`src/rtl/uart_fifo_core.sv`:
```
// UART core with programmable baud divisor, 5-8 data bits, optional parity, 1/2 stop bits,
// TX/RX FIFOs, RTS/CTS flow control and sticky receive error flags.

module uart_fifo_core_fifo #(
    parameter int DEPTH = 16,
    parameter int W     = 8
) (
    input  logic                     clk,
    input  logic                     rst,
    input  logic [W-1:0]             wdata,
    input  logic                     wr,
    input  logic                     rd,
    output logic [W-1:0]             rdata,
    output logic [$clog2(DEPTH):0]   level
);
    localparam int AW = $clog2(DEPTH);

    logic [W-1:0] mem [DEPTH];
    logic [AW:0]  wptr;
    logic [AW:0]  rptr;
    logic         full;
    logic         empty;
    logic         do_wr;
    logic         do_rd;

    assign level = wptr - rptr;
    assign full  = (level == (AW+1)'(DEPTH));
    assign empty = (level == '0);
    assign do_wr = wr && !full;
    assign do_rd = rd && !empty;
    assign rdata = mem[rptr[AW-1:0]];

    always_ff @(posedge clk or posedge rst) begin
        if (rst) begin
            wptr <= '0;
            rptr <= '0;
        end else begin
            if (do_wr) wptr <= wptr + 1'b1;
            if (do_rd) rptr <= rptr + 1'b1;
        end
    end

    always_ff @(posedge clk) begin
        if (do_wr) mem[wptr[AW-1:0]] <= wdata;
    end
endmodule

module uart_fifo_core #(
    parameter int FIFO_DEPTH = 16,
    parameter int DIV_W      = 16,
    parameter int RTS_MARGIN = 2
) (
    input  logic                          clk,
    input  logic                          rst,
    input  logic [DIV_W-1:0]              baud_div,
    input  logic [1:0]                    data_bit_num,
    input  logic                          stop_bit_num,
    input  logic                          parity_en,
    input  logic                          parity_type,
    input  logic [7:0]                    tx_wdata,
    input  logic                          tx_wr,
    output logic                          tx_full,
    output logic                          tx_idle,
    output logic [7:0]                    rx_rdata,
    input  logic                          rx_rd,
    output logic                          rx_empty,
    output logic [$clog2(FIFO_DEPTH):0]   rx_level,
    input  logic                          err_clr,
    output logic                          parity_error,
    output logic                          frame_error,
    output logic                          overrun,
    input  logic                          rx,
    input  logic                          cts_n,
    output logic                          tx,
    output logic                          rts_n
);
    localparam int LW = $clog2(FIFO_DEPTH) + 1;
    localparam logic [LW-1:0] FULL_LVL = LW'(FIFO_DEPTH);
    localparam logic [LW-1:0] RTS_LVL  = LW'(FIFO_DEPTH - RTS_MARGIN);

    localparam logic [2:0] TX_IDLE   = 3'd0;
    localparam logic [2:0] TX_START  = 3'd1;
    localparam logic [2:0] TX_DATA   = 3'd2;
    localparam logic [2:0] TX_PARITY = 3'd3;
    localparam logic [2:0] TX_STOP   = 3'd4;

    localparam logic [2:0] RX_IDLE   = 3'd0;
    localparam logic [2:0] RX_START  = 3'd1;
    localparam logic [2:0] RX_DATA   = 3'd2;
    localparam logic [2:0] RX_PARITY = 3'd3;
    localparam logic [2:0] RX_STOP   = 3'd4;
    localparam logic [2:0] RX_WAIT   = 3'd5;

    function automatic logic [7:0] width_mask(input logic [1:0] n);
        case (n)
            2'd0:    width_mask = 8'h1F;
            2'd1:    width_mask = 8'h3F;
            2'd2:    width_mask = 8'h7F;
            default: width_mask = 8'hFF;
        endcase
    endfunction

    // Baud generator; the divisor is reloaded only on wrap so a period is never cut short.
    logic [DIV_W-1:0] baud_cnt;
    logic [DIV_W-1:0] div_q;
    logic             tick;

    assign tick = (baud_cnt == div_q);

    always_ff @(posedge clk or posedge rst) begin
        if (rst) begin
            baud_cnt <= '0;
            div_q    <= '0;
        end else if (tick) begin
            baud_cnt <= '0;
            div_q    <= baud_div;
        end else begin
            baud_cnt <= baud_cnt + 1'b1;
        end
    end

    logic [7:0]    txf_rdata;
    logic [LW-1:0] txf_level;
    logic          txf_empty;
    logic          tx_pop;

    logic [2:0] tx_state;
    logic [4:0] tx_tcnt;
    logic [2:0] tx_bcnt;
    logic [2:0] tx_last;
    logic [7:0] tx_shift;
    logic       tx_par_en;
    logic       tx_par_bit;
    logic       tx_stop2;

    assign txf_empty = (txf_level == '0);
    assign tx_full   = (txf_level == FULL_LVL);
    assign tx_idle   = txf_empty && (tx_state == TX_IDLE);
    assign tx_pop    = tick && (tx_state == TX_IDLE) && !txf_empty && !cts_n;

    uart_fifo_core_fifo #(.DEPTH(FIFO_DEPTH), .W(8)) u_tx_fifo (
        .clk   (clk),
        .rst   (rst),
        .wdata (tx_wdata),
        .wr    (tx_wr),
        .rd    (tx_pop),
        .rdata (txf_rdata),
        .level (txf_level)
    );

    always_ff @(posedge clk or posedge rst) begin
        if (rst) begin
            tx_state   <= TX_IDLE;
            tx_tcnt    <= '0;
            tx_bcnt    <= '0;
            tx_last    <= '0;
            tx_shift   <= '0;
            tx_par_en  <= 1'b0;
            tx_par_bit <= 1'b0;
            tx_stop2   <= 1'b0;
            tx         <= 1'b1;
        end else begin
            case (tx_state)
                TX_IDLE: begin
                    if (tx_pop) begin
                        tx_state   <= TX_START;
                        tx_tcnt    <= '0;
                        tx_shift   <= txf_rdata;
                        tx_last    <= {1'b0, data_bit_num} + 3'd4;
                        tx_par_en  <= parity_en;
                        tx_par_bit <= (^(txf_rdata & width_mask(data_bit_num))) ^ parity_type;
                        tx_stop2   <= stop_bit_num;
                        tx         <= 1'b0;
                    end
                end
                TX_START: begin
                    if (tick) begin
                        if (tx_tcnt == 5'd15) begin
                            tx_state <= TX_DATA;
                            tx_tcnt  <= '0;
                            tx_bcnt  <= '0;
                            tx       <= tx_shift[0];
                        end else begin
                            tx_tcnt <= tx_tcnt + 5'd1;
                        end
                    end
                end
                TX_DATA: begin
                    if (tick) begin
                        if (tx_tcnt == 5'd15) begin
                            tx_tcnt <= '0;
                            if (tx_bcnt == tx_last) begin
                                if (tx_par_en) begin
                                    tx_state <= TX_PARITY;
                                    tx       <= tx_par_bit;
                                end else begin
                                    tx_state <= TX_STOP;
                                    tx       <= 1'b1;
                                end
                            end else begin
                                tx_bcnt  <= tx_bcnt + 3'd1;
                                tx_shift <= tx_shift >> 1;
                                tx       <= tx_shift[1];
                            end
                        end else begin
                            tx_tcnt <= tx_tcnt + 5'd1;
                        end
                    end
                end
                TX_PARITY: begin
                    if (tick) begin
                        if (tx_tcnt == 5'd15) begin
                            tx_state <= TX_STOP;
                            tx_tcnt  <= '0;
                            tx       <= 1'b1;
                        end else begin
                            tx_tcnt <= tx_tcnt + 5'd1;
                        end
                    end
                end
                TX_STOP: begin
                    if (tick) begin
                        if (tx_tcnt == (tx_stop2 ? 5'd31 : 5'd15)) begin
                            tx_state <= TX_IDLE;
                            tx_tcnt  <= '0;
                        end else begin
                            tx_tcnt <= tx_tcnt + 5'd1;
                        end
                    end
                end
                default: begin
                    tx_state <= TX_IDLE;
                    tx       <= 1'b1;
                end
            endcase
        end
    end

    logic rx_meta;
    logic rx_sync;
    logic rx_prev;

    always_ff @(posedge clk or posedge rst) begin
        if (rst) begin
            rx_meta <= 1'b1;
            rx_sync <= 1'b1;
            rx_prev <= 1'b1;
        end else begin
            rx_meta <= rx;
            rx_sync <= rx_meta;
            rx_prev <= rx_sync;
        end
    end

    logic [2:0]    rx_state;
    logic [3:0]    rx_tcnt;
    logic [2:0]    rx_bcnt;
    logic [2:0]    rx_last;
    logic [7:0]    rx_data;
    logic          rx_par_en;
    logic          rx_par_type;
    logic          rx_par_bad;
    logic          rx_push;
    logic          rx_full;
    logic [LW-1:0] rxf_level;

    assign rx_push  = (rx_state == RX_STOP) && tick && (rx_tcnt == 4'd15);
    assign rx_full  = (rxf_level == FULL_LVL);
    assign rx_empty = (rxf_level == '0);
    assign rx_level = rxf_level;

    uart_fifo_core_fifo #(.DEPTH(FIFO_DEPTH), .W(8)) u_rx_fifo (
        .clk   (clk),
        .rst   (rst),
        .wdata (rx_data),
        .wr    (rx_push),
        .rd    (rx_rd),
        .rdata (rx_rdata),
        .level (rxf_level)
    );

    always_ff @(posedge clk or posedge rst) begin
        if (rst) begin
            rx_state    <= RX_IDLE;
            rx_tcnt     <= '0;
            rx_bcnt     <= '0;
            rx_last     <= '0;
            rx_data     <= '0;
            rx_par_en   <= 1'b0;
            rx_par_type <= 1'b0;
            rx_par_bad  <= 1'b0;
        end else begin
            case (rx_state)
                RX_IDLE: begin
                    if (rx_prev && !rx_sync) begin
                        rx_state    <= RX_START;
                        rx_tcnt     <= '0;
                        rx_bcnt     <= '0;
                        rx_data     <= '0;
                        rx_last     <= {1'b0, data_bit_num} + 3'd4;
                        rx_par_en   <= parity_en;
                        rx_par_type <= parity_type;
                        rx_par_bad  <= 1'b0;
                    end
                end
                RX_START: begin
                    if (tick) begin
                        if (rx_tcnt == 4'd7) begin
                            rx_state <= rx_sync ? RX_IDLE : RX_DATA;
                            rx_tcnt  <= '0;
                        end else begin
                            rx_tcnt <= rx_tcnt + 4'd1;
                        end
                    end
                end
                RX_DATA: begin
                    if (tick) begin
                        rx_tcnt <= rx_tcnt + 4'd1;
                        if (rx_tcnt == 4'd15) begin
                            rx_data[rx_bcnt] <= rx_sync;
                            if (rx_bcnt == rx_last)
                                rx_state <= rx_par_en ? RX_PARITY : RX_STOP;
                            else
                                rx_bcnt <= rx_bcnt + 3'd1;
                        end
                    end
                end
                RX_PARITY: begin
                    if (tick) begin
                        rx_tcnt <= rx_tcnt + 4'd1;
                        if (rx_tcnt == 4'd15) begin
                            rx_par_bad <= rx_sync ^ (^rx_data) ^ rx_par_type;
                            rx_state   <= RX_STOP;
                        end
                    end
                end
                RX_STOP: begin
                    if (tick) begin
                        rx_tcnt <= rx_tcnt + 4'd1;
                        if (rx_tcnt == 4'd15)
                            rx_state <= rx_sync ? RX_IDLE : RX_WAIT;
                    end
                end
                RX_WAIT: begin
                    if (rx_sync) rx_state <= RX_IDLE;
                end
                default: rx_state <= RX_IDLE;
            endcase
        end
    end

    logic par_set;
    logic frm_set;
    logic ovr_set;

    assign par_set = rx_push && rx_par_en && rx_par_bad;
    assign frm_set = rx_push && !rx_sync;
    assign ovr_set = rx_push && rx_full;

    always_ff @(posedge clk or posedge rst) begin
        if (rst) begin
            parity_error <= 1'b0;
            frame_error  <= 1'b0;
            overrun      <= 1'b0;
            rts_n        <= 1'b1;
        end else begin
            parity_error <= par_set ? 1'b1 : (err_clr ? 1'b0 : parity_error);
            frame_error  <= frm_set ? 1'b1 : (err_clr ? 1'b0 : frame_error);
            overrun      <= ovr_set ? 1'b1 : (err_clr ? 1'b0 : overrun);
            rts_n        <= (rxf_level >= RTS_LVL);
        end
    end
endmodule

```
`config.mk`:
```
export PLATFORM = asap7
export DESIGN_NAME = uart_fifo_core
export DESIGN_NICKNAME = d
export VERILOG_FILES = /design/src/rtl/uart_fifo_core.sv
export SDC_FILE = /design/constraint.sdc
export NUM_CORES = 1
export LEC_CHECK = 0
export BUFFER_PORTS_ARGS = -buffer_cell BUFx2_ASAP7_75t_R
export CORE_UTILIZATION = 60
export CORNER = BC
export CTS_CLUSTER_DIAMETER = 40
export DETAILED_ROUTE_END_ITERATION = 8
export PLACE_DENSITY = 0.77
export REMOVE_ABC_BUFFERS = 1
export SYNTH_ARGS = -nofsm -noshare
export SYNTH_HDL_FRONTEND = slang
export SYNTH_HIERARCHICAL = 1
export SYNTH_MINIMUM_KEEP_SIZE = 0
export SYNTH_SLANG_ARGS = --single-unit
```
`constraint.sdc`:
```
# times in ps, capacitances in fF
create_clock -name clk -period 470 [get_ports clk]
set_input_delay 23.5 -clock clk [delete_from_list [all_inputs] [get_ports clk]]
set_output_delay 23.5 -clock clk [all_outputs]
set_load 3 [all_outputs]
```
== Word-level counts from Yosys, hierarchy flattened ==
Memories as Yosys holds them, arrays and structs flattened.
Index checks and enable logic that the tools add are counted.

* Flip-flop bits (word level): 109
* RAM bits: 256
* Logic and storage cells: 237
* Memories: 2

{| class="wikitable"
|+ Memories
! name !! depth !! width !! read ports !! clocked after memory_dff !! wr ports !! RTL line !! text
|-
| u_rx_fifo.mem || 16 || 8 || 1 || 0 || 1 || 18 || <nowiki>logic [W-1:0] mem [DEPTH];</nowiki>
|-
| u_tx_fifo.mem || 16 || 8 || 1 || 0 || 1 || 18 ||
|}

* $add $sub $neg: 12
* Magnitude comparators: 3
* Equal/unequal tests: 45
* Muxes and demuxes: 88
* Bitwise operators: 5
* Reduce and logical (&&, ||, !) cells: 52

{| class="wikitable"
|+ Operators by type and width
! cell !! count
|-
| 3-bit 2-to-1 mux || 33
|-
| 8-bit 2-to-1 mux || 9
|-
| 2-bit != test (second input constant) || 21
|-
| 8-bit one-hot mux with 2 select lines || 2
|-
| 5-bit 2-to-1 mux || 6
|-
| 5-bit by 1-bit adder with 5-bit output (second input constant) || 5
|-
| 8-bit one-hot mux with 3 select lines || 1
|-
| 1-bit 2-to-1 mux || 21
|-
| 3-bit one-hot mux with 6 select lines || 1
|-
| 16-bit by 1-bit adder with 16-bit output (second input constant) || 1
|-
| 16-bit equality test || 1
|-
| 1-bit logical AND || 16
|-
| 16-bit 2-to-1 mux || 1
|-
| 4-bit 2-to-1 mux || 4
|-
| 4-bit AND reduction || 4
|-
| 8-bit parity || 2
|-
| 3-bit one-hot mux with 5 select lines || 1
|-
| 5-bit one-hot mux with 3 select lines || 1
|-
| 2-bit nonzero test || 7
|-
| 3-bit by 2-bit equality test with 1-bit output (second input constant) || 4
|-
| 3-bit one-hot mux with 2 select lines || 2
|-
| 4-bit one-hot mux with 3 select lines || 1
|-
| 11-bit AND reduction || 1
|-
| 5-bit equality test (second input constant) || 2
|-
| other kinds (36) || 58
|}

== Longest topological paths before layout ==
Gate-level depths: netlist of run 1.

* Depth in word-level cells: 10
* Mapped depth: 19
* Depth with buffers taken out: 16

== Modules after synthesis ==
Netlist of run 1, hierarchy kept.

{| class="wikitable"
|+ By module, submodules not included
! module !! instances !! cells an instance !! area an instance (µm²)
|-
| uart_fifo_core_fifo || 2 || 838 || 105.953
|-
| uart_fifo_core || 1 || 523 || 76.370
|}

== Worst setup path before layout of run 1 ==
Ideal clock, no wire load.

* Path type: register -> register
* From: register u_tx_fifo.rptr[1]
* To: register u_tx_fifo.rptr[4]
* Arrival: 422.7 ps
* Data required time: 455.3 ps
* Path slack: 32.7 ps
* Cell stages (with the launch flop): 20
* Buffers on the path: 4
* Period minus slack after synthesis: 437.3 ps
* Cell sequence: DFFASRHQNx1 > BUFx6f > INVx3 > BUFx2 > BUFx2 > FAx1 > MAJx2 > AO21x1 > AND2x2 > OR5x1 > AND2x2 > NAND2x1 > OR3x1 > BUFx2 > INVx1 > INVx1 > OR5x1 > INVx1 > OA21x2 > XNOR2x2

* Word-level cells in the longest chain between the ends: 6
* Elaborated cells on any way between the ends: 7
* Those cells by class: add/sub: 2; reduce/logical: 5

{| class="wikitable"
|+ Ends and longest elaborated chain
! what !! RTL line !! text
|-
| from (decl) || 20 || <nowiki>logic [AW:0] rptr;</nowiki>
|-
| from (signal assigned) || 39 || <nowiki>if (do_rd) rptr <= rptr + 1'b1;</nowiki>
|-
| 5-bit subtractor || 26 || <nowiki>assign level = wptr - rptr;</nowiki>
|-
| net txf_level[4] || 123 || <nowiki>logic [LW-1:0] txf_level;</nowiki>
|-
| 5-bit logical NOT || 136 || <nowiki>assign txf_empty = (txf_level == '0);</nowiki>
|-
| 1-bit logical NOT || 139 || <nowiki>assign tx_pop = tick && (tx_state == TX_IDLE) && !txf_empty && !cts_n;</nowiki>
|-
| 1-bit logical AND (2 in series) || 139 ||
|-
| net tx_pop || 125 || <nowiki>logic tx_pop;</nowiki>
|-
| 1-bit logical AND || 30 || <nowiki>assign do_rd = rd && !empty;</nowiki>
|}

The timed path passes the listed nets, and every way through them passes these cells.
A chain may end at the register's enable or synchronous reset.

== Worst setup path after layout of run 1 ==
* From: register u_rx_fifo.rptr[0]
* To: memory u_rx_fifo.mem[11][5]

* Word-level cells in the longest chain between the ends: 6

{| class="wikitable"
|+ Ends and longest elaborated chain
! what !! RTL line !! text
|-
| from (decl) || 20 ||
|-
| from (signal assigned) || 39 ||
|-
| 5-bit subtractor || 26 ||
|-
| 5-bit equality test || 27 || <nowiki>assign full = (level == (AW+1)'(DEPTH));</nowiki>
|-
| 1-bit logical NOT || 29 || <nowiki>assign do_wr = wr && !full;</nowiki>
|-
| 1-bit logical AND || 29 ||
|-
| 1-bit 2-to-1 mux || 44 || <nowiki>if (do_wr) mem[wptr[AW-1:0]] <= wdata;</nowiki>
|-
| 1-bit 2-to-1 mux (not written as such) || 44 ||
|-
| to (decl) || 18 ||
|}

No other way between the ends.

==> impl_metrics.py, run 1 <==
metrics = {
    "status": {
        "status": "finished with violations",
        "violations": "slew limit",
    },
    "finish": {
        "seqCellArea_um2": 116,
        "final_common_cell": "OA21x2",
        "multiInputGateArea_um2": 145,
        "fill_cells": 2366,
        "layout_common_cells": "OA21x2, NAND2x1, DFFHQNx1, INVx1",
        "area_delta_synth_final_pct": 4.90,
        "n_antenna_cell": 0,
        "layout.nets": 2383,
        "stdcell_area_um2": 302,
        "drive_above_1_share_pct": 36.2,
    },
    "logic_synthesis": {
        "ys_top_cells_by_area": "DFFHQNx1, DFFASRHQNx1, OA21x2",
        "synth_cell_types": 46,
        "netlist.area_leader.share_pct": 25.9,
        "synthesis.area_um2": 288,
        "ys.flop_type": "DFFHQNx1",
        "synth_area_per_cell_um2": 0.131,
        "ys_ff_latch": 365,
        "syn-instance-count": 2199,
        "synth_largest_area_cell": "DFFHQNx1",
        "ys_warn_count": 34,
        "async_reset_ff_share_pct": 29.9,
        "seq_area_frac_synth_pct": 40.2,
    },
    "drt": {
        "ant_nets": 0,
        "wirelength_mm": 5.67,
        "wl_per_cell_um": 2.25,
        "m4_length_um": 471,
        "wl_m2_mm": 2.16,
        "vias": 19412,
        "viasPerCell": 7.71,
        "drcViolationCount": 0,
        "firstDrtPassIters": 4,
        "first_iter_violations": 483,
        "m3_length_mm": 2.93,
    },
    "timing": {
        "slew_violations": 35,
        "layout_min_cycle_time_ps": 446,
        "finalHoldViolCount": 0,
        "tns_ps": 0,
        "fin_crit_sh_pct": 94.8,
        "setup_viol": 0,
        "tightest_slew_ps": 343,
        "max_freq_mhz": 2240,
        "slew-limit-headroom_pct": -7.10,
        "rsz0062_at_grt": "false",
        "skew_ps": 10.6,
    },
    "clock_tree": {
        "postCtsHoldBufs": 116,
        "clockBufferDepth": 3,
        "clk_root_buffer_cell": "BUFx8",
        "cts_tree": "done",
        "clk_transition_reported_paths_ps": 15,
        "cts_inserted_buffers": 20,
        "post_cts.resized_instances": 0,
        "cts_max_level": 1,
        "clk_latency_ps": 73,
        "cts_setup_buffers": 0,
        "cts_sinks": 365,
    },
    "power": {
        "power_switching_uw": 1520,
        "power.density_nw_per_um2": 14900,
        "power.internal_uw": 3000,
        "power_frac_seq_pct": 38.3,
        "p_sw_share_pct": 33.6,
        "power_uw": 4520,
        "power_frac_clock_pct": 19.5,
        "combinationalPowerShare_pct": 42.2,
        "p_leak_uw": 0.187,
        "peakVddDrop_uv": 9320,
    },
    "grt": {
        "track_usage_pct": 11.8,
        "grt_pass1_vias": 17494,
        "grt_pass1_wl_mm": 8.93,
        "overflow": 0,
        "grt_max_degree": 105,
    },
    "floorplan": {
        "die_w_um": 23.9,
        "dieArea_um2": 572,
        "io_pins": 57,
        "core_um2": 472,
        "rows": 80,
        "initial_core_util_pct": 61.0,
        "fp.dieH_um": 23.9,
    },
    "placed_design": {
        "post_dp_cell_area_um2": 285,
        "numPortBuffers": 56,
        "hpwl_mm": 3.60,
        "routabilityCongestion": 0.591,
    },
    "setup_path": {
        "path_class": "reg -> reg",
        "cp.arrival_ps": 510,
        "critPathRequiredTime_ps": 534,
        "start_kind": "register",
        "rr_worst_depth": 7,
        "rrSetupSlack_ps": 24,
        "r2r-start": "u_rx_fifo/rptr[0]$_DFFE_PP0P_",
        "crit_fanout": 104,
        "end_kind": "register",
        "reg2reg_to": "u_rx_fifo/mem[11][5]$_DFFE_PP_",
    },
    "min_path": {
        "worstHoldPathType": "in -> async",
    },
    "run": {
        "max-cap-violations": 0,
    },
}
## sequential cells by signal, indices dropped and copies added (netlist names), 3 cells and up
| name | cells |
|---|---|
| u_tx_fifo/mem | 128 |
| u_tx_fifo/wptr | 5 |
| baud_cnt | 16 |
| tx_tcnt | 5 |
| u_rx_fifo/rptr | 5 |
| rx_state | 3 |
| u_rx_fifo/mem | 128 |
| u_tx_fifo/rptr | 5 |
| rx_data | 8 |
| rx_tcnt | 4 |
| tx_last | 3 |
| div_q | 16 |
| tx_shift | 8 |
| u_rx_fifo/wptr | 5 |
| rx_bcnt | 3 |
| tx_state | 3 |
| rx_last | 3 |
| tx_bcnt | 3 |
## worst max path at each step
stage | start | end | cells past startpoint
detailed placement | u_tx_fifo/wptr[0]$_DFFE_PP0P_ | u_tx_fifo/rptr[4]$_DFFE_PP0P_ | 15
CTS | u_tx_fifo/wptr[0]$_DFFE_PP0P_ | u_tx_fifo/rptr[4]$_DFFE_PP0P_ | 15
global placement | u_tx_fifo/wptr[0]$_DFFE_PP0P_ | u_tx_fifo/rptr[4]$_DFFE_PP0P_ | 15
floorplan | u_tx_fifo/rptr[0]$_DFFE_PP0P_ | u_tx_fifo/rptr[4]$_DFFE_PP0P_ | 16
finish | u_rx_fifo/rptr[0]$_DFFE_PP0P_ | u_rx_fifo/mem[11][5]$_DFFE_PP_ | 7
global route | u_tx_fifo/wptr[0]$_DFFE_PP0P_ | u_tx_fifo/rptr[4]$_DFFE_PP0P_ | 15
## cell usage after synthesis, types with 3 or more instances
master         n
DFFASRHQNx1  109
BUFx2        103
OR2x2         24
BUFx12f       14
AND3x1        29
AND5x1         4
NAND3x1        3
INVx2          4
OA211x2       62
AND2x2        84
BUFx4f         6
OR3x1        162
NOR2x1        25
AO21x1       177
TIEHIx1        3
BUFx3         18
XOR2x2        36
AOI21x1       41
AOI22x1        8
DFFHQNx1     256
OR4x1         17
OAI22x1        4
AND4x1         5
OAI21x1       16
INVx1        218
BUFx6f        28
AO221x1        5
XNOR2x1        6
NOR2x2        14
INVx3          4
OA21x2       356
XNOR2x2       35
OR5x1         13
AO32x1        10
NAND2x1      280
## area by class of cell
cell class,instances,share of cell area [%]
Clock buffer,31,2.57
Clock inverter,5,0.207
Inverter,226,3.33
Multi-Input combinational cell,1436,47.8
Sequential cell,365,38.4
Tap cell,160,1.54
Tie cell,109,1.58
Timing Repair Buffer,187,4.61
## logic make-up (layout without fill, tap and decap cells)
group | after synthesis | after routing | share of synthesized area [%]
compound gates | 690 | 690 | 24.7
simple gates | 665 | 665 | 20.9
other cells | 3 | 109 | 0.0455
fa+ha+maj | 4 | 4 | 0.233
xor+xnor | 77 | 77 | 4.31
flops | 365 | 365 | 40.2
buf+inv | 395 | 449 | 9.57
## worst max-delay path, stage by stage, from the launching register on
cell and delay (ps):
DFFASRHQNx1 48, BUFx6f 24, XOR2x2 61, NOR3x1 15, AND3x2 37, AO21x2 68, NOR2x2 36, OA21x2 27
## per-stage QoR
| stage | cells | utilization, % | setup WS (ps) | hold slack [ps] |
|---|---|---|---|---|
| floorplan | 2136 | - | -232 | 13.5 |
| global placement | 2366 | 60.4 | 49.7 | 24.8 |
| detailed placement | 2366 | 60.4 | 43.3 | 24.8 |
| CTS | 2518 | 64.0 | 39.1 | 0.0295 |
| global route | 2519 | 64.0 | 21.9 | 0.259 |
| finish | 2519 | 64.0 | 24.4 | 1.32 |
## per-layer routing
metal	part of all wire, %	global-route usage (%)	up-vias
M7	0	0	-
M6	0	0	2
M5	2.0	1.81	4
M4	8.3	1.75	88
M3	52	25.3	1078
M2	38	28.6	10758
M1	-	-	7482
## power groups by stage
stage	clock network [µW]	registers, µW	logic [µW]
after CTS	888	1730	1890
after global routing	920	1740	1970
after global placement	0	1760	1840
final	881	1730	1910
after floorplan	0	1810	1580
after detailed placement	0	1770	1850
Power figures use the tool's default switching activity.
==> inputs of run 2 (changes only) <==
Settings changed: ABC_AREA set to 1.
==> run 2 against run 1 <==
Compared with the run above: the flow now finishes without violations; synthesized cell count up 24%; count of clock-buffer cells in the layout up 1; register-to-register slack better by 45 ps; sequential power down 2%; largest cell class unchanged.
==> impl_metrics.py, run 2 <==
metrics = {
    "status": {
        "status": "completed",
    },
    "drt": {
        "wl_per_cell_um": 2.20,
        "firstDrtPassIters": 4,
        "first_iter_violations": 522,
        "viasPerCell": 7.55,
        "ant_nets": 0,
        "wirelength_mm": 6.68,
        "drcViolationCount": 0,
        "vias": 22947,
    },
    "logic_synthesis": {
        "ys_ff_latch": 365,
        "async_reset_ff_share_pct": 29.9,
        "synth_cell_types": 47,
        "ys_top_cells_by_area": "DFFHQNx1, NAND3x1, DFFASRHQNx1",
        "ys_warn_count": 34,
        "yosysMostFrequentCell": "NAND2x1",
        "synth_area_per_cell_um2": 0.127,
        "synthesis.area_um2": 348,
        "netlist.area_leader.share_pct": 21.4,
        "synth_largest_area_cell": "DFFHQNx1",
        "seq_area_frac_synth_pct": 33.3,
        "ys.flop_type": "DFFHQNx1",
        "syn-instance-count": 2736,
        "synth_commonest_cells": "NAND2x1, INVx1, OAI21x1, NAND3x1, DFFHQNx1",
    },
    "clock_tree": {
        "cts_inserted_buffers": 20,
        "cts_setup_buffers": 0,
        "cts_max_level": 1,
        "clk_transition_reported_paths_ps": 15,
        "clk_latency_ps": 72,
        "cts_sinks": 365,
        "cts_tree": "done",
        "clockBufferDepth": 3,
        "clk_root_buffer_cell": "BUFx8",
        "postCtsHoldBufs": 98,
        "post_cts.resized_instances": 0,
    },
    "timing": {
        "rsz0062_at_grt": "false",
        "finalHoldViolCount": 0,
        "fin_crit_sh_pct": 85.3,
        "tightest_slew_ps": 236,
        "tns_ps": 0,
        "slew-limit-headroom_pct": 26.2,
        "setup_slack_ps": 69.1,
        "slew_violations": 0,
        "layout_min_cycle_time_ps": 401,
        "setup_viol": 0,
        "max_freq_mhz": 2490,
        "skew_ps": 10.3,
    },
    "grt": {
        "grt_max_degree": 97,
        "grt_pass1_wl_mm": 10.7,
        "grt_pass1_vias": 21188,
        "track_usage_pct": 11.8,
        "overflow": 0,
    },
    "placed_design": {
        "post-place-ws_ps": 83.7,
        "post_dp_cell_area_um2": 349,
        "hpwl_mm": 4.48,
        "routabilityCongestion": 0.588,
        "numPortBuffers": 56,
    },
    "setup_path": {
        "start_kind": "register",
        "end_kind": "register",
        "critPathBufInv": 2,
        "cp_slowest_stage_delay_ps": 76,
        "cpMostUsedCell": "AOI21x1",
        "cpMaxStageDelayCell": "DFFASRHQNx1",
        "path_class": "reg -> reg",
        "critPathRequiredTime_ps": 530,
        "cp.arrival_ps": 460,
        "crit_fanout": 46,
        "critPathTopFamily": "flip-flops",
        "path_cells": "INVx4 > FAx1 > OAI21x1 > AOI21x1 > XNOR2x2 > AOI21x1 > BUFx24 > XOR2x2",
    },
    "floorplan": {
        "rows": 88,
        "io_pins": 57,
        "initial_core_util_pct": 61.0,
        "die_w_um": 26.1,
        "core_um2": 571,
        "fp.dieH_um": 26.1,
        "dieArea_um2": 681,
    },
    "finish": {
        "n_antenna_cell": 0,
        "layout.nets": 2886,
        "final_common_cell": "NAND2x1",
        "multiInputGateArea_um2": 196,
        "layout_common_cells": "NAND2x1, INVx1, OAI21x1, NAND3x1, DFFHQNx1",
        "area_delta_synth_final_pct": 4.56,
        "fill_cells": 2869,
        "stdcell_area_um2": 364,
        "seqCellArea_um2": 116,
        "drive_above_1_share_pct": 14.8,
        "utilization_pct": 63.8,
    },
    "power": {
        "p_leak_uw": 0.216,
        "power.density_nw_per_um2": 12500,
        "peakVddDrop_uv": 5690,
    },
    "min_path": {
        "worstHoldPathType": "in -> reg",
    },
    "run": {
        "max-cap-violations": 0,
    },
}
run 2: cell count changes in the layout (fill, tap and decap cells not counted), sizes merged, moves of 53 or more:
cell,change
AND2,-53
OAI21,+329
OR3,-161
OA211,-58
OA21,-301
NOR2,+107
NAND3,+265
NAND2,+149
INV,+184
run 2: metal layers:
layer	wire (µm)	vias to the layer above	track usage, %
M1	-	8816	-
M7	0	-	0
M4	577	68	1.31
M2	2650	12849	30.2
M6	0	0	0
M5	74	0	1.21
M3	3380	1214	24.4
run 2: path summary, 6_finish.rpt:
path / start / endpoint / slack (ps) / cells past startpoint
max in group asynchronous: rst / tx_par_en$_DFFE_PP0P_ / 326 / 6
max reg2reg: u_tx_fifo/rptr[1]$_DFFE_PP0P_ / u_tx_fifo/wptr[0]$_DFFE_PP0P_ / 69 / 8
min reg2reg: rx_meta$_DFF_PP1_ / rx_sync$_DFF_PP1_ / 36 / 1
min in group asynchronous: rst / u_tx_fifo/rptr[3]$_DFFE_PP0P_ / 15 / 6
min: parity_en / rx_par_en$_DFFE_PP0P_ / 4 / 5
max: u_tx_fifo/rptr[1]$_DFFE_PP0P_ / u_tx_fifo/wptr[0]$_DFFE_PP0P_ / 69 / 8
run 2: metrics by stage:
stage | std cells | hold WS, ps | total power (µW)
finish | 3038 | 4.18 | 4570
global route | 3038 | 0.774 | 4710
CTS | 3037 | 0.0902 | 4570
detailed placement | 2903 | 25.5 | 3690
global placement | 2903 | 25.5 | 3660
floorplan | 2636 | 13.5 | 3480
run 2: where the power goes:
group / switching, µW / internal (µW)
Combinational: 1170 / 826
Sequential: 200 / 1490
Clock: 422 / 465
Total: 1790 / 2780
run 2: cells by family after synthesis:
kind of cell,after synthesis,synth area share [%]
AO/OA/AOI/OAI,712,22.1
XOR/XNOR,84,3.98
adder cells (fa/ha/maj),2,0.117
buffers and inverters,616,10.3
flip-flops,365,33.3
other,3,0.0377
AND/OR/NAND/NOR,954,30.2
run 2: cell type report:
| cell class | instances | share of cell area (%) |
|---|---|---|
| clock buffer | 32 | 2.15 |
| timing repair buffer | 190 | 4.26 |
| tie | 109 | 1.31 |
| tap | 176 | 1.41 |
| multi-input combinational | 1752 | 53.9 |
| clock inverter | 4 | 0.0840 |
| sequential | 365 | 31.8 |
| inverter | 410 | 5.03 |
run 2: tightest hold or removal path: cells and delay by family:
family          cells  cell delay, ps
buf+inv             3              38
simple gates        1              12
compound gates      1              12
==> inputs of run 3 (changes only) <==
Clock period 470 ps to 460 ps, I/O delays scaled along.
==> run 3 against run 2 <==
Compared with the run above: clock skew is 2.5 ps lower; sequential power hardly changed; combinational power is 3% higher; design area hardly changed; non-clock buffer count is 4 higher; critical path depth is 3 higher; critical endpoint is now tx_par_bit$_DFFE_PP0P_.
==> impl_metrics.py, run 3 (synthesis gave the netlist of run 2 again) <==
metrics = {
    "status": {
        "status": "completed",
    },
    "timing": {
        "skew_ps": 7.78,
        "slew-limit-headroom_pct": 25.8,
        "tns_ps": 0,
        "setup_viol": 0,
        "finalHoldViolCount": 0,
        "tightest_slew_ps": 237,
        "layout_min_cycle_time_ps": 392,
        "max_freq_mhz": 2550,
        "rsz0062_at_grt": "false",
        "fin_crit_sh_pct": 85.2,
        "slew_violations": 0,
    },
    "floorplan": {
        "fp.dieH_um": 26.1,
        "initial_core_util_pct": 61.0,
        "die_w_um": 26.1,
        "dieArea_um2": 681,
        "rows": 88,
        "core_um2": 571,
        "io_pins": 57,
    },
    "grt": {
        "grt_max_degree": 95,
        "overflow": 0,
        "track_usage_pct": 11.9,
        "grt_pass1_vias": 21206,
        "grt_pass1_wl_mm": 10.7,
    },
    "drt": {
        "drcViolationCount": 0,
        "ant_nets": 0,
        "wl_per_cell_um": 2.22,
        "firstDrtPassIters": 4,
        "vias": 22967,
        "wirelength_mm": 6.76,
        "first_iter_violations": 382,
        "viasPerCell": 7.55,
    },
    "power": {
        "power_frac_clock_pct": 19.1,
        "p_leak_uw": 0.216,
        "power_uw": 4650,
        "power.internal_uw": 2830,
        "peakVddDrop_uv": 4840,
        "power_switching_uw": 1820,
        "combinationalPowerShare_pct": 43.9,
        "p_sw_share_pct": 39.2,
        "power_frac_seq_pct": 37.1,
        "power.density_nw_per_um2": 12800,
    },
    "placed_design": {
        "numPortBuffers": 56,
        "routabilityCongestion": 0.590,
        "post_dp_cell_area_um2": 349,
        "hpwl_mm": 4.51,
    },
    "clock_tree": {
        "cts_inserted_buffers": 21,
        "cts_max_level": 1,
        "post_cts.resized_instances": 0,
        "cts_sinks": 365,
        "clk_latency_ps": 70,
        "cts_tree": "done",
        "postCtsHoldBufs": 97,
        "cts_setup_buffers": 0,
        "clk_root_buffer_cell": "BUFx8",
        "clk_transition_reported_paths_ps": 14,
        "clockBufferDepth": 3,
    },
    "setup_path": {
        "path_class": "reg -> reg",
        "critPathRequiredTime_ps": 512,
        "cp.arrival_ps": 444,
        "rr_worst_depth": 11,
        "r2r-start": "u_tx_fifo/rptr[0]$_DFFE_PP0P_",
        "reg2reg_to": "tx_par_bit$_DFFE_PP0P_",
        "end_kind": "register",
        "crit_fanout": 94,
        "start_kind": "register",
        "rrSetupSlack_ps": 68,
    },
    "finish": {
        "drive_above_1_share_pct": 15.0,
        "utilization_pct": 63.8,
        "multiInputGateArea_um2": 196,
        "layout_common_cells": "NAND2x1, INVx1, OAI21x1, NAND3x1, DFFHQNx1",
        "area_delta_synth_final_pct": 4.59,
        "seqCellArea_um2": 116,
        "n_antenna_cell": 0,
        "stdcell_area_um2": 364,
        "final_common_cell": "NAND2x1",
        "fill_cells": 2924,
        "layout.nets": 2891,
    },
    "min_path": {
        "worstHoldPathType": "in -> async",
    },
    "run": {
        "max-cap-violations": 0,
    },
}
==> run 3: how the worst max path moves through the flow <==
stage,from,to,slack [ps]
5_1_grt,u_rx_fifo/rptr[0]$_DFFE_PP0P_,rx_rdata[1],68
2_1_floorplan,u_tx_fifo/rptr[0]$_DFFE_PP0P_,u_tx_fifo/wptr[0]$_DFFE_PP0P_,-655
3_5_place_dp,u_tx_fifo/rptr[2]$_DFFE_PP0P_,u_tx_fifo/rptr[0]$_DFFE_PP0P_,89
3_3_place_gp,u_tx_fifo/rptr[2]$_DFFE_PP0P_,u_tx_fifo/rptr[0]$_DFFE_PP0P_,92
4_1_cts,u_tx_fifo/rptr[2]$_DFFE_PP0P_,u_tx_fifo/rptr[0]$_DFFE_PP0P_,88
6_report,u_tx_fifo/rptr[0]$_DFFE_PP0P_,tx_par_bit$_DFFE_PP0P_,68
==> run 3: routing by layer <==
metal | wire length, µm | GRT usage (%)
M2 | 2600 | 30.0
M3 | 3390 | 24.6
M4 | 677 | 1.79
M5 | 89 | 1.20
M6 | 0 | 0
M7 | 0 | 0
==> run 3: worst max-delay path, cell delays in order, from the launching register on <==
cell,delay (ps)
DFFASRHQNx1,58
BUFx6f,36
OA21x2,43
AO22x1,21
AO21x1,18
AOI21x1,11
NOR2x1,16
XOR2x2,28
XOR2x2,24
XOR2x2,24
XOR2x2,24
AO21x2,15
==> run 3: final cells by class <==
cell class                 count  area share (%)
multi-input combinational   1752            53.9
sequential                   365            31.8
inverter                     410            5.03
timing repair buffer         194            4.34
clock buffer                  34            2.13
tap                          176            1.41
tie                          109            1.31
clock inverter                 3          0.0600
==> run 3: through the flow <==
| step | hold WS (ps) | std cells | setup slack [ps] |
|---|---|---|---|
| final | 2.86 | 3043 | 68.1 |
| after global routing | 0.523 | 3043 | 68.1 |
| after CTS | 0.435 | 3043 | 88.0 |
| after detailed placement | 24.2 | 2909 | 88.5 |
| after global placement | 24.2 | 2908 | 92.4 |
| after floorplan | 13.0 | 2636 | -655 |
==> run 3: power groups by stage <==
stage          Combinational, µW  Sequential [µW]  Clock [µW]
6_report                    2040             1720         887
5_1_grt                     2130             1740         926
4_1_cts                     2030             1730         895
3_5_place_dp                2000             1760           0
3_3_place_gp                1980             1760           0
2_1_floorplan               1750             1800           0
